--- config.mk ---
export PLATFORM = asap7
export DESIGN_NAME = pm_load_sequencer
export DESIGN_NICKNAME = d
export VERILOG_FILES = /design/src/rtl/pm_load_sequencer.sv
export SDC_FILE = /design/constraint.sdc
export NUM_CORES = 1
export LEC_CHECK = 0
export BUFFER_PORTS_ARGS = -buffer_cell BUFx2_ASAP7_75t_R
export CORE_ASPECT_RATIO = 0.8
export CORE_MARGIN = 1
export CORE_UTILIZATION = 35
export CORNER = WC
export DETAILED_ROUTE_END_ITERATION = 7
export PLACE_DENSITY = 0.56
export SYNTH_ARGS = -nofsm -noshare
export SYNTH_HDL_FRONTEND = slang
export SYNTH_SLANG_ARGS = --single-unit
--- constraint.sdc ---
# times in ps, capacitances in fF
create_clock -name clock -period 610 [get_ports clock]
set_input_delay 30.5 -clock clock [delete_from_list [all_inputs] [get_ports clock]]
set_output_delay 30.5 -clock clock [all_outputs]
set_load 1 [all_outputs]
--- src/rtl/pm_load_sequencer.sv ---
// Program memory sequencer: switch loader fills PM, appends a terminator,
// then hands the PM port to core fetch; owns halt, restart and reload.
module pm_load_sequencer #(
  parameter int unsigned PMAW = 8,
  parameter int unsigned OPW = 4,
  parameter logic [OPW-1:0] END_OP = 4'hF
) (
  input  logic            clock,
  input  logic            reset,
  input  logic            load_strobe,
  input  logic            PMInputDone,
  input  logic [OPW-1:0]  switches,
  input  logic            go,
  input  logic            reload,
  input  logic            core_halt,
  input  logic [PMAW-1:0] core_fetch_addr,
  output logic [PMAW-1:0] pm_addr,
  output logic [OPW-1:0]  pm_wdata,
  output logic            pm_wren,
  output logic            core_run,
  output logic            core_restart,
  output logic [PMAW-1:0] prog_len,
  output logic            overflow
);

  typedef enum logic [1:0] {
    LOAD,
    TERM,
    RUN,
    HALT
  } seqStateE;

  localparam logic [PMAW-1:0] LAST = '1;

  seqStateE state;
  seqStateE nextState;

  logic strobeQ;
  logic doneQ;
  logic goQ;
  logic reloadQ;

  logic strobeEdge;
  logic doneEdge;
  logic goEdge;
  logic reloadEdge;

  logic [PMAW-1:0] wrPtr;
  logic            wrValid;
  logic [PMAW-1:0] wrAddr;
  logic [OPW-1:0]  wrData;
  logic [PMAW-1:0] lastAddr;
  logic [PMAW-1:0] progLenQ;
  logic            overflowQ;
  logic            restartQ;

  // Copies reset high so a level held through reset is not an edge
  assign strobeEdge = load_strobe & ~strobeQ;
  assign doneEdge   = PMInputDone & ~doneQ;
  assign goEdge     = go & ~goQ;
  assign reloadEdge = reload & ~reloadQ;

  always_ff @(posedge clock) begin
    if (reset) begin
      state <= LOAD;
    end else begin
      state <= nextState;
    end
  end

  // TERM waits out an opcode write captured alongside the done edge
  always_comb begin
    nextState = state;
    unique case (state)
      LOAD: begin
        if (doneEdge) begin
          nextState = TERM;
        end
      end
      TERM: begin
        if (!wrValid) begin
          nextState = RUN;
        end
      end
      RUN: begin
        if (core_halt) begin
          nextState = HALT;
        end
      end
      HALT: begin
        if (reloadEdge) begin
          nextState = LOAD;
        end else if (goEdge) begin
          nextState = RUN;
        end
      end
    endcase
  end

  always_comb begin
    pm_addr  = lastAddr;
    pm_wdata = wrData;
    pm_wren  = 1'b0;
    core_run = 1'b0;
    unique case (state)
      LOAD: begin
        pm_addr = wrAddr;
        pm_wren = wrValid;
      end
      TERM: begin
        pm_wren = 1'b1;
        if (wrValid) begin
          pm_addr = wrAddr;
        end else begin
          pm_addr  = wrPtr;
          pm_wdata = END_OP;
        end
      end
      RUN: begin
        pm_addr  = core_fetch_addr;
        core_run = 1'b1;
      end
      HALT: begin
        core_run = 1'b0;
      end
    endcase
  end

  always_ff @(posedge clock) begin
    if (reset) begin
      strobeQ   <= 1'b1;
      doneQ     <= 1'b1;
      goQ       <= 1'b1;
      reloadQ   <= 1'b1;
      wrPtr     <= '0;
      wrValid   <= 1'b0;
      wrAddr    <= '0;
      wrData    <= '0;
      lastAddr  <= '0;
      progLenQ  <= '0;
      overflowQ <= 1'b0;
      restartQ  <= 1'b0;
    end else begin
      strobeQ  <= load_strobe;
      doneQ    <= PMInputDone;
      goQ      <= go;
      reloadQ  <= reload;
      wrValid  <= 1'b0;
      restartQ <= 1'b0;
      lastAddr <= pm_addr;
      // The last address stays free for the terminator
      if (state == LOAD && strobeEdge) begin
        if (wrPtr != LAST) begin
          wrValid <= 1'b1;
          wrAddr  <= wrPtr;
          wrData  <= switches;
          wrPtr   <= wrPtr + PMAW'(1);
        end else begin
          overflowQ <= 1'b1;
        end
      end
      if (state == TERM && !wrValid) begin
        progLenQ <= wrPtr;
      end
      if (nextState == RUN && state != RUN) begin
        restartQ <= 1'b1;
      end
      if (state == HALT && reloadEdge) begin
        wrPtr     <= '0;
        progLenQ  <= '0;
        overflowQ <= 1'b0;
      end
    end
  end

  assign core_restart = restartQ;
  assign prog_len     = progLenQ;
  assign overflow     = overflowQ;

endmodule

==> flow_summary.rst, run 1 <==
.. list-table::
   :header-rows: 1

   * - Metric
     - Value
   * - Setup repair after global routing missed its margin
     - no
   * - Critical Path Max Stage Delay
     - 152 ps
   * - Number of synthesized register bits
     - between 40 and 50
   * - Sequential Area
     - about 13 um^2
   * - M3 wire length
     - 261 um
   * - Total core area
     - 89.04 um^2
   * - Post-Place Cells
     - about 330
   * - Launch point of the worst path
     - state[1]
   * - Placed Instance Area
     - 34.86 um^2
   * - Element type at the critical path start
     - flip-flop
   * - Power Total
     - between 0.1 and 0.15 mW
   * - M2 usage
     - 0.1403
   * - Number of antenna repair diodes
     - 0
   * - Worst reg2reg path depth
     - 5
   * - Max-slew headroom
     - 0.2670
   * - Io pins
     - 43
   * - Final period demand of the worst path
     - about 560 ps
   * - Fraction of the yosys area taken by sequential cells
     - 0.4095
   * - Share of cells above drive strength 1
     - 0.4212
   * - Initial DRC Count
     - 53
   * - Vias after detailed routing
     - 2235
   * - Total GRT Usage
     - 0.05603
   * - Worst setup path category
     - flip-flop to output port
   * - Biggest fanout along the worst timing path
     - 15
   * - Skew final
     - between 6 and 7 ps
   * - Pin count of the biggest net entering global routing
     - 21
   * - Number of placement rows
     - 31
   * - Starting density of the core
     - 0.3599
   * - Required time at the worst-slack endpoint
     - 580 ps
   * - Routability cong.
     - 0.5384
   * - Syn Nets
     - 274
   * - Cell depth of the worst min-delay path
     - 3
   * - Cell family with most CP delay
     - simple AND/OR/NAND/NOR gates
   * - Final standard cell area without fillers
     - between 30 and 40 um^2
   * - Worst-Margin Slew
     - 234.6 ps
   * - Clock tree from TritonCTS
     - done
   * - Remaining global-route overflow
     - 0
   * - Smallest hold slack
     - 8.122 ps
   * - Highest achievable clock rate
     - 1796 MHz
   * - Final-stage net count
     - just over 300
   * - Die Outline Area
     - 134.1 um^2
   * - Clock Root Buffer
     - BUFx4
   * - Post-Syn Instances
     - roughly 260
   * - Launch point of the worst reg-to-reg path
     - state[1]
   * - Clock insertion delay at the later pin of the skew report
     - between 80 and 90 ps
   * - Total wire length after detailed routing
     - 612 um
   * - Area of the multi-input gates
     - about 15 um^2
   * - Number of violations of the max-capacitance limit
     - 0
   * - Worst setup timing slack at the placement stage
     - 146.4 ps
   * - Arr. time, crit path
     - ~530 ps
   * - Setup slack of the most critical reg-to-reg path
     - 163 ps
   * - Hpwl dp
     - between 400 and 500 um
   * - Die X-Extent
     - 12.70 um
   * - Final cell count without fillers
     - around 350
   * - Fraction of M3 tracks used by global routing
     - 0.09926
   * - Inserted Clock Buffers
     - 5
   * - Kind of path behind the tightest hold check
     - input pin to flip-flop
   * - Static leakage power
     - 462.3 nW
   * - Utilization after layout
     - 0.4120
   * - End of the worst register-to-register path
     - wrPtr[3]
   * - Worst-case clock buffer depth
     - 2
   * - Type of destination of the critical path
     - output port
   * - Buffers & Inverters on Critical Path
     - 2
   * - Total setup buffers inserted after CTS
     - 0
   * - Pre-Repair DR Iteration Count
     - 2
   * - Library cells used by synthesis
     - 27
   * - YS warnings
     - 1
   * - Post-synthesis area per instance
     - 0.1257 um^2
   * - TritonCTS sink count
     - 45
   * - Via count of the first global-routing pass
     - between 2000 and 2500
   * - Maximum level of the CTS H-tree
     - 2
   * - Layout fillers
     - about 480
   * - Final ANT Viol Nets
     - 0
   * - Final Hold Violating Endpoints
     - 0
   * - Maximum resistive drop on vdd
     - about 1.6 mV
   * - Count of input and output buffers
     - 42
   * - Share of the clock period used by the worst path
     - 0.9129
   * - Run status
     - finished, final reports clean
   * - Routed vias/inst
     - roughly 6.3
   * - Die boundary height
     - about 11 um
   * - Mapped cell area
     - about 32 um^2
   * - Hold-critical path endpoint
     - doneQ
   * - Setup slack of the critical path after layout
     - about 53 ps
   * - Total DRC errors in the routed layout
     - 0
   * - Total of cells resized after clock tree synthesis
     - 0
   * - M4 layer usage reported by global route
     - 0.02622
   * - M2 wire length
     - slightly below 300 um
   * - Critical Path, Cell by Cell
     - INVx2 > OR3x1 > NOR2x1 > OR2x2 > BUFx2
   * - Summed negative setup slack over all endpoints
     - 0 ps
   * - Number of max-slew violations in the final report
     - 0
   * - Post-synthesis to final-layout area growth
     - 14.47%
   * - Start point of the worst min-delay path
     - PMInputDone
   * - Clock slew at reported path FFs
     - 40 ps
   * - M4 WL
     - approximately 47 um
   * - Post-detailed-route wirelength per cell
     - 1.729 um
   * - First-pass GRT wire length
     - between 900 and 1000 um
   * - Cell Pwr Density
     - 4069 nW/um^2
   * - Setup violations, final
     - 0
   * - Gr busiest metal
     - M2
   * - Cell type of the slowest stage on the worst timing path
     - DFFHQNx1
[worst max-delay path by stage]
stage | end | cells after the start
after floorplan | wrPtr[5] | 6
after global placement | pm_addr[4] | 5
after detailed placement | pm_addr[4] | 5
after CTS | pm_addr[4] | 5
after global routing | pm_addr[4] | 5
final | pm_addr[4] | 5
[timing repair]
action	in CTS	in global routing
hold endpoints to repair	12	0
hold buffers	12	0
endpoints found under the setup margin	0	0
[power by group]
part,switching [mW],total (mW),internal [mW]
logic,0.0141,0.0292,0.0149
clock network,0.0221,0.0437,0.0216
registers,0.00240,0.0763,0.0738
total,0.0385,0.149,0.110
[cells in the mapped netlist (all sizes together)]
| cell type | number | area, um^2 |
|---|---|---|
| AND2 | 8 | 0.6998 |
| AND3 | 11 | 1.006 |
| AND4 | 1 | 0.1021 |
| AO21 | 12 | 1.050 |
| AO221 | 3 | 0.4374 |
| AO32 | 1 | 0.1166 |
| AOI21 | 12 | 1.400 |
| AOI211 | 2 | 0.3499 |
| AOI22 | 4 | 0.5832 |
| BUF | 30 | 2.420 |
| DFFHQN | 45 | 13.12 |
| INV | 28 | 1.239 |
| NAND2 | 24 | 2.100 |
| NOR2 | 9 | 0.7873 |
| OA21 | 16 | 1.633 |
| OA211 | 14 | 1.633 |
| OAI21 | 7 | 0.8165 |
| OR2 | 12 | 1.050 |
| OR3 | 12 | 1.064 |
| OR4 | 3 | 0.3208 |
| OR5 | 1 | 0.1166 |
[layout by cell type, fill, tap and decap left out, types with 11 or more instances in the layout]
cell type and count:
OR2x2 12, BUFx2 59, INVx1 27, DFFHQNx1 45
NAND2x1 24, OA21x2 16, OA211x2 14, AOI21x1 12
OR3x1 11, AO21x1 12
[tightest hold or removal path: cells and delay by family]
kind          cells  cell delay, ps
simple gates      1              34
buf+inv           2              51
[per-layer routing]
layer / share of wire / up-vias
M3: 0.43 / 88
M2: 0.48 / 1212
M1: - / 911
M4: 0.077 / 24
M7: 0 / -
M5: 0.011 / 0
M6: 0 / 0
[cells by family (layout without fill, tap and decap cells)]
kind of cell           count (synthesis)  count (layout)  synth area share
DFF                                   45              45            0.4095
AOI/OAI and AO/OA                     71              71            0.2502
buffers and inverters                 58              95            0.1142
and+or+nand+nor                       81              81            0.2261
[layout make-up]
type / instances / area share
Multi-Input combinational cell: 152 / 0.4161
Sequential cell: 45 / 0.3577
Timing Repair Buffer: 59 / 0.1172
Tap cell: 62 / 0.04928
Inverter: 28 / 0.03378
Clock buffer: 8 / 0.02583
[registers in the layout (all words and copies together) (netlist names)]
name and count:
doneQ 1, core_restart 1, overflow 1, wrPtr 8
prog_len 8, state 2, wrValid 1, wrData 4
reloadQ 1, lastAddr 8, wrAddr 8, strobeQ 1
goQ 1
(Power assumes the default switching activity.)
==> run 2: changes to the inputs <==
Settings changed: ABC_AREA from default to 1, PLACE_DENSITY 0.56 to 0.55.
==> run 2 against run 1 <==
Effect of this change: worst setup slack got worse by 7.2 ps; non-clock buffer count shrank 1; via count grew 0.76%; first-iteration DRC count decreased by 36%; synthesized area is 9.1% higher; critical endpoint is now pm_addr[3]; design area up 12%; synthesized cell count up 7.8%; die area up 7.5%; combinational power down 27%; register-to-register slack lost 58 ps; wire length up 6.7%; sequential power decreased by 4.5%.
==> flow_summary.rst, run 2 <==
.. list-table::
   :header-rows: 1

   * - Metric
     - Value
   * - Utilization after layout
     - 0.4263 (+0.01429)
   * - Area share of and/or/nand/nor cells after synthesis
     - 0.3246 (+0.09846)
   * - Syn Nets
     - 294 (+7.3%)
   * - Inserted Clock Buffers
     - 5 (unchanged)
   * - Count of input and output buffers
     - 42 (unchanged)
   * - Summed negative setup slack over all endpoints
     - 0 ps (unchanged)
   * - Type of destination of the critical path
     - output port
   * - Library cells used by synthesis
     - 27 (unchanged)
   * - Smallest hold slack
     - 3.385 ps (-4.737 ps)
   * - Initial DRC Count
     - 34 (-36%)
   * - M3 wire length
     - 267 um (+2.3%)
   * - Starting density of the core
     - 0.3636 (+0.003704)
   * - Leading cell types in the layout, fill and taps excluded
     - BUFx2 (57), DFFHQNx1 (44), INVx1 (39)
   * - Worst setup timing slack at the placement stage
     - 96.80 ps (-49.57 ps)
   * - Kind of path behind the tightest hold check
     - input pin to flip-flop
   * - Remaining global-route overflow
     - 0 (unchanged)
   * - Number of violations of the max-capacitance limit
     - 0 (unchanged)
   * - Die Outline Area
     - 144.1 um^2 (+7.5%)
   * - Compound-Gate Fraction of Synth Area
     - 0.1948 (-0.05540)
   * - Post-synthesis to final-layout area growth
     - 17.23%
   * - Clock insertion delay at the later pin of the skew report
     - 83 ps (about the same)
   * - Share of cells above drive strength 1
     - 0.4157 (-0.005570)
   * - Static leakage power
     - 550.9 nW (+19%)
   * - Top post-synthesis cells by count
     - DFFHQNx1 (45), INVx1 (39), NAND2x1 (27)
   * - Cell accounting for the most synthesized area
     - DFFHQNx1
   * - Clock Root Buffer
     - BUFx4
   * - Number of synthesized register bits
     - 45 (unchanged)
   * - Biggest fanout along the worst timing path
     - 14 (-1)
   * - Total GRT Usage
     - 0.05725 (+0.001224)
   * - Maximum level of the CTS H-tree
     - 2 (unchanged)
   * - Setup slack of the critical path after layout
     - 45.95 ps (-7.205 ps)
   * - Launch point of the worst reg-to-reg path
     - state[0]
   * - Worst-case clock buffer depth
     - 2 (unchanged)
   * - Post-detailed-route wirelength per cell
     - 1.649 um (-4.6%)
   * - Die boundary height
     - 10.94 um (+3.6%)
   * - Total wire length after detailed routing
     - 653 um (+6.7%)
   * - Final ANT Viol Nets
     - 0 (unchanged)
   * - Routability cong.
     - 0.5246 (-2.6%)
   * - Most repeated cell in the gate-level netlist after synthesis
     - DFFHQNx1
   * - Synthesized-area fraction occupied by xor and xnor cells
     - 0.01377 (+0.01377)
   * - TritonCTS sink count
     - 45 (unchanged)
   * - Mapped cell area
     - 34.95 um^2 (+9.1%)
   * - Post-synthesis area per instance
     - 0.1271 um^2 (+1.1%)
   * - Most area-consuming cells after synthesis
     - DFFHQNx1 (38%), NAND2x1 (6.8%), OAI21x1 (6.0%)
   * - Cell family with most CP delay
     - simple AND/OR/NAND/NOR gates
   * - Setup violations, final
     - 0 (unchanged)
   * - Layout fillers
     - 513 (+7.8%)
   * - Die X-Extent
     - 13.17 um (+3.7%)
   * - Fraction of the yosys area taken by sequential cells
     - 0.3755 (-0.03399)
   * - Total DRC errors in the routed layout
     - 0 (unchanged)
   * - Vias after detailed routing
     - 2252 (+0.76%)
   * - Run status
     - finished, final reports clean
   * - Element type at the critical path start
     - flip-flop
   * - Routed vias/inst
     - 5.687 (-9.9%)
   * - Final-stage net count
     - 350 (+13%)
   * - Buffers & Inverters on Critical Path
     - 3 (+1)
   * - Arithmetic-cell share of the synthesized area counting full adders, half adders and majority gates
     - 0 (unchanged)
   * - Launch point of the worst path
     - state[0]
   * - Setup repair after global routing missed its margin
     - no
   * - Final period demand of the worst path
     - 564.1 ps (+7.205 ps)
   * - Highest achievable clock rate
     - 1773 MHz (-1.3%)
   * - Worst-Margin Slew
     - 214.2 ps (-20.34 ps)
   * - Most used flip-flop cell after synthesis
     - DFFHQNx1
   * - Required time at the worst-slack endpoint
     - 580 ps (about the same)
   * - Dominant combinational cell family by area after synthesis
     - simple AND/OR/NAND/NOR gates
   * - Max-slew headroom
     - 0.3306 (+0.06355)
   * - M2 wire length
     - 324 um (+9.5%)
   * - Cell Pwr Density
     - 3382 nW/um^2 (-17%)
   * - Pre-Repair DR Iteration Count
     - 3 (+1)
   * - Proportion of netlist area held by the largest area contributor
     - 0.3755 (-0.03399)
   * - Maximum resistive drop on vdd
     - 1.328 mV (-15%)
   * - Via count of the first global-routing pass
     - 2165 (+4.0%)
   * - Arr. time, crit path
     - 534 ps (+7 ps)
   * - Most common library cell in the layout ignoring fill and taps
     - BUFx2
   * - Critical Path, Cell by Cell
     - INVx2 > NAND2x2 > NOR2x2 > INVx3 > NOR2x1 > NOR2x1 > NAND2x2 > BUFx2
   * - Final standard cell area without fillers
     - 40.97 um^2 (+12%)
   * - Post-Syn Instances
     - 275 (+7.8%)
   * - Clock slew at reported path FFs
     - 40 ps (about the same)
   * - Start point of the worst min-delay path
     - core_fetch_addr[7]
   * - Critical Path Max Stage Delay
     - 139 ps (-13 ps)
   * - First-pass GRT wire length
     - 1051 um (+8.1%)
   * - Clock tree from TritonCTS
     - done
   * - Skew final
     - 5.324 ps (-0.7329 ps)
   * - Cell type of the slowest stage on the worst timing path
     - DFFHQNx2
   * - M4 WL
     - 41 um (-13%)
   * - Share of the clock period used by the worst path
     - 0.9247 (+0.01181)
   * - Total core area
     - 96.11 um^2 (+7.9%)
   * - Post-synth ARST share
     - 0 (unchanged)
   * - Worst setup path category
     - flip-flop to output port
   * - Pin count of the biggest net entering global routing
     - 20 (-4.8%)
   * - Hpwl dp
     - 492 um (+11%)
   * - Final Hold Violating Endpoints
     - 0 (unchanged)
   * - Io pins
     - 43 (unchanged)
   * - Number of max-slew violations in the final report
     - 0 (unchanged)
   * - Number of antenna repair diodes
     - 0 (unchanged)
   * - Number of placement rows
     - 32 (+3.2%)
   * - YS warnings
     - 1 (unchanged)
   * - Placed Instance Area
     - 38.99 um^2 (+12%)
run 2: changes by cell type in the layout (fill, tap and decap cells not counted), sizes merged, moves of 8 or more:
cell	before	now
NOR2	9	33
NAND2	24	35
OR3	12	2
OR2	12	4
AND2	8	24
INV	28	46
OAI21	7	18
OA211	14	0
run 2: area by class of cell:
class | instances | area (um^2) | area share
repair buffers | 58 | 4.243 | 0.1036
well taps | 64 | 1.866 | 0.04555
flip-flops and latches | 45 | 13.14 | 0.3206
clock buffers | 8 | 0.9477 | 0.02313
multi-input cells | 175 | 18.63 | 0.4548
inverters | 46 | 2.143 | 0.05231
run 2: routing by layer:
layer / vias up / part of all wire / GRT usage
M1: 963 / - / -
M2: 1182 / 0.50 / 0.1494
M3: 78 / 0.41 / 0.09338
M4: 29 / 0.063 / 0.02151
M5: 0 / 0.031 / 0.01812
M6: 0 / 0 / 0
M7: - / 0 / 0
run 2: kinds of logic (layout without fill, tap and decap cells):
logic type / Yosys count / count (layout)
AOI/OAI and AO/OA: 62 / 62
xor gates and xnor gates: 3 / 3
DFF: 45 / 45
and+or+nand+nor: 110 / 110
buffers and inverters: 55 / 112
run 2: final timing paths:
check / to / cells after the start / slack, ps
worst min register to register: wrAddr[7] / 1 / 87
worst min-delay path: lastAddr[7] / 5 / 3
worst max register to register: wrAddr[5] / 7 / 104
worst max-delay path: pm_addr[3] / 8 / 46
run 2: power by group:
| group | switching [mW] | internal (mW) |
|---|---|---|
| Sequential | 0.00142 | 0.0714 |
| Combinational | 0.0114 | 0.00939 |
| Clock | 0.0228 | 0.0216 |
| Total | 0.0356 | 0.102 |
run 2: metrics by stage:
step	std cells	total power, mW
2_1_floorplan	275	0.09166
3_3_place_gp	374	0.09627
6_report	396	0.1385
4_1_cts	396	0.1399
3_5_place_dp	374	0.09623
5_1_grt	396	0.1431
run 2: tightest hold or removal path, delay by kind of cell:
kind	cells	cell delay, ps
buf+inv	2	37
simple gates	1	12
compound gates	2	33
run 2: what timing repair did:
item / CTS / global route
setup buffers: 0 / 0
hold endpoints to repair: 10 / 0
resized for setup: 0 / 1
hold buffers: 14 / 0
setup endpoints to repair: 0 / 1
==> run 3: changes to the inputs <==
Settings changed: CORE_UTILIZATION 35 to 55, GPL_ROUTABILITY_DRIVEN from default to 0, PLACE_DENSITY 0.55 to 0.79.
==> run 3 against run 2 <==
Effect of this change: critical endpoint unchanged; clock power down 14%; sequential share of layout area shrank 0.25 points; design area is 0.68% higher; largest cell class unchanged; combinational power is 2% higher; clock-buffer cell count is 1 lower.
==> flow_summary.rst, run 3 (synthesis gave the netlist of run 2 again) <==
.. list-table::
   :header-rows: 1

   * - Metric
     - Value
   * - Number of violations of the max-capacitance limit
     - 0 (unchanged)
   * - Pre-Repair DR Iteration Count
     - 3 (unchanged)
   * - Maximum level of the CTS H-tree
     - 2 (unchanged)
   * - Proportion of total power due to net switching
     - 0.2687 (+0.01164)
   * - Post-synthesis to final-layout area growth
     - 18.02%
   * - Placed Instance Area
     - 38.64 um^2 (-0.90%)
   * - Cell Pwr Density
     - 3225 nW/um^2 (-4.6%)
   * - Number of placement rows
     - 26 (-19%)
   * - Total wire length after detailed routing
     - 597 um (-8.6%)
   * - Total GRT Usage
     - 0.07739 (+0.02015)
   * - Buffers & Inverters on Critical Path
     - 3 (unchanged)
   * - Total of cells resized after clock tree synthesis
     - 0 (unchanged)
   * - Remaining global-route overflow
     - 0 (unchanged)
   * - Utilization after layout
     - 0.6635 (+0.2372)
   * - Die Outline Area
     - 99.63 um^2 (-31%)
   * - Pin count of the biggest net entering global routing
     - 20 (unchanged)
   * - Worst-Margin Slew
     - 211.9 ps (-2.286 ps)
   * - TritonCTS sink count
     - 45 (unchanged)
   * - Share of total power in sequential cells
     - 0.551 (+0.025)
   * - Critical Path, Cell by Cell
     - INVx2 > NAND2x2 > NOR2x2 > INVx3 > NOR2x1 > NOR2x1 > NAND2x2 > BUFx2
   * - Post-detailed-route wirelength per cell
     - 1.511 um (-8.3%)
   * - Cell type of the slowest stage on the worst timing path
     - DFFHQNx1
   * - Element type at the critical path start
     - flip-flop
   * - Leading cell types in the layout, fill and taps excluded
     - BUFx2 (73), DFFHQNx1 (45), INVx1 (39)
   * - Setup repair after global routing missed its margin
     - no
   * - Biggest fanout along the worst timing path
     - 14 (unchanged)
   * - Critical Path Max Stage Delay
     - 159 ps (+19 ps)
   * - Final period demand of the worst path
     - 585.7 ps (+21.65 ps)
   * - Setup slack of the most critical reg-to-reg path
     - 130 ps (+26 ps)
   * - Run status
     - finished, final reports clean
   * - Final standard cell area without fillers
     - 41.25 um^2 (+0.68%)
   * - Start point of the worst min-delay path
     - reset
   * - Inserted Clock Buffers
     - 5 (unchanged)
   * - Hold-critical path endpoint
     - lastAddr[7]
   * - Hpwl dp
     - 457.9 um (-6.9%)
   * - Final-stage net count
     - 361 (+3.1%)
   * - Initial DRC Count
     - 69 (+100%)
   * - Net switching component of the power
     - 0.03574 mW (+0.35%)
   * - Worst reg2reg path depth
     - 8 (+1)
   * - Count of input and output buffers
     - 42 (unchanged)
   * - Launch point of the worst path
     - state[0]
   * - Via count of the first global-routing pass
     - 2240 (+3.5%)
   * - Internal power
     - 0.09671 mW (-5.5%)
   * - Static leakage power
     - 557.0 nW (+1.1%)
   * - Final Hold Violating Endpoints
     - 0 (unchanged)
   * - Die boundary height
     - 9.130 um (-17%)
   * - Max-slew headroom
     - 0.3377 (+0.007142)
   * - Worst-case clock buffer depth
     - 2 (unchanged)
   * - Cell family with most CP delay
     - simple AND/OR/NAND/NOR gates
   * - Total setup buffers inserted after CTS
     - 0 (unchanged)
   * - Hold-fix buffers, CTS
     - 24 (+10)
   * - Clock insertion delay at the later pin of the skew report
     - 85 ps (+2 ps)
   * - Vias after detailed routing
     - 2332 (+3.6%)
   * - Total core area
     - 62.17 um^2 (-35%)
   * - Type of destination of the critical path
     - output port
   * - Kind of path behind the tightest hold check
     - input pin to flip-flop
   * - Arr. time, crit path
     - 555 ps (+22 ps)
   * - Final ANT Viol Nets
     - 0 (unchanged)
   * - Die X-Extent
     - 10.91 um (-17%)
   * - End of the worst register-to-register path
     - lastAddr[3]
   * - Required time at the worst-slack endpoint
     - 580 ps (about the same)
   * - Worst setup path category
     - flip-flop to output port
   * - Setup violations, final
     - 0 (unchanged)
   * - Io pins
     - 43 (unchanged)
   * - Clock tree from TritonCTS
     - done
   * - Summed negative setup slack over all endpoints
     - 0 ps (unchanged)
   * - Share of the clock period used by the worst path
     - 0.9602 (+0.03549)
   * - Share of cells above drive strength 1
     - 0.4315 (+0.01582)
   * - Total DRC errors in the routed layout
     - 0 (unchanged)
   * - Cell depth of the worst min-delay path
     - 3 (-2)
   * - Routed vias/inst
     - 5.904 (+3.8%)
   * - Highest achievable clock rate
     - 1707 MHz (-3.7%)
   * - Starting density of the core
     - 0.5621 (+0.1985)
   * - Clk network pwr share
     - 0.286 (-0.035)
   * - Number of max-slew violations in the final report
     - 0 (unchanged)
   * - Power share of the combinational group
     - 0.163 (+0.010)
   * - Skew final
     - 10.74 ps (+5.419 ps)
   * - Maximum resistive drop on vdd
     - 1.055 mV (-21%)
   * - Most common library cell in the layout ignoring fill and taps
     - BUFx2
   * - Clock slew at reported path FFs
     - 68 ps (+29 ps)
   * - Launch point of the worst reg-to-reg path
     - state[0]
   * - Number of antenna repair diodes
     - 0 (unchanged)
   * - Clock Root Buffer
     - BUFx2
   * - First-pass GRT wire length
     - 1004 um (-4.5%)
## run 3: cell types whose count changed in the layout (fill, tap and decap cells not counted)
| cell | delta |
|---|---|
| BUFx2 | +16 |
| BUFx4 | -5 |
| BUFx4f | -1 |
| DFFHQNx1 | +1 |
| DFFHQNx2 | -1 |
| INVx5 | +1 |
## run 3: final cells by class
cell class / instances / area (um^2)
clock inverters: 1 / 0.1021
fillers: 336 / 20.92
multi-input cells: 175 / 18.63
repair buffers: 69 / 5.045
inverters: 46 / 2.143
flip-flops and latches: 45 / 13.12
clock buffers: 7 / 0.6853
well taps: 52 / 1.516
## run 3: per-stage QoR
step	total power, mW	std cells	worst slack, ps	hold slack, ps
after floorplan	0.09166	275	240.3	43.72
final	0.1330	395	24.30	11.80
after global placement	0.09582	362	139.1	71.91
after global routing	0.1367	395	1.954	9.202
after detailed placement	0.09598	362	132.7	72.66
after CTS	0.1334	394	25.44	4.450
## run 3: routing by layer
| layer | global-route usage | share of wire | wire length [um] |
|---|---|---|---|
| M7 | 0 | 0 | 0 |
| M6 | 0 | 0 | 0 |
| M3 | 0.1430 | 0.46 | 272 |
| M4 | 0.02466 | 0.067 | 40 |
| M2 | 0.1814 | 0.43 | 256 |
| M5 | 0.02955 | 0.047 | 28 |
## run 3: power by group through the flow
stage	Combinational (mW)	Sequential, mW	Clock (mW)
after CTS	0.0218	0.0732	0.0384
after floorplan	0.0162	0.0754	0
after global routing	0.0229	0.0734	0.0404
after global placement	0.0197	0.0761	0
after detailed placement	0.0198	0.0761	0
final	0.0217	0.0732	0.0381
## run 3: worst min-delay path: cells and delay by family
kind	cells	cell delay [ps]
buffers and inverters	2	70
AND/OR/NAND/NOR	1	29
## run 3: worst max path at each step
stage,end,slack [ps],cells past startpoint
floorplan,wrAddr[1],240,7
global placement,pm_addr[3],139,8
detailed placement,pm_addr[3],133,8
CTS,pm_addr[3],25,8
global route,pm_addr[3],2,8
finish,pm_addr[3],24,8
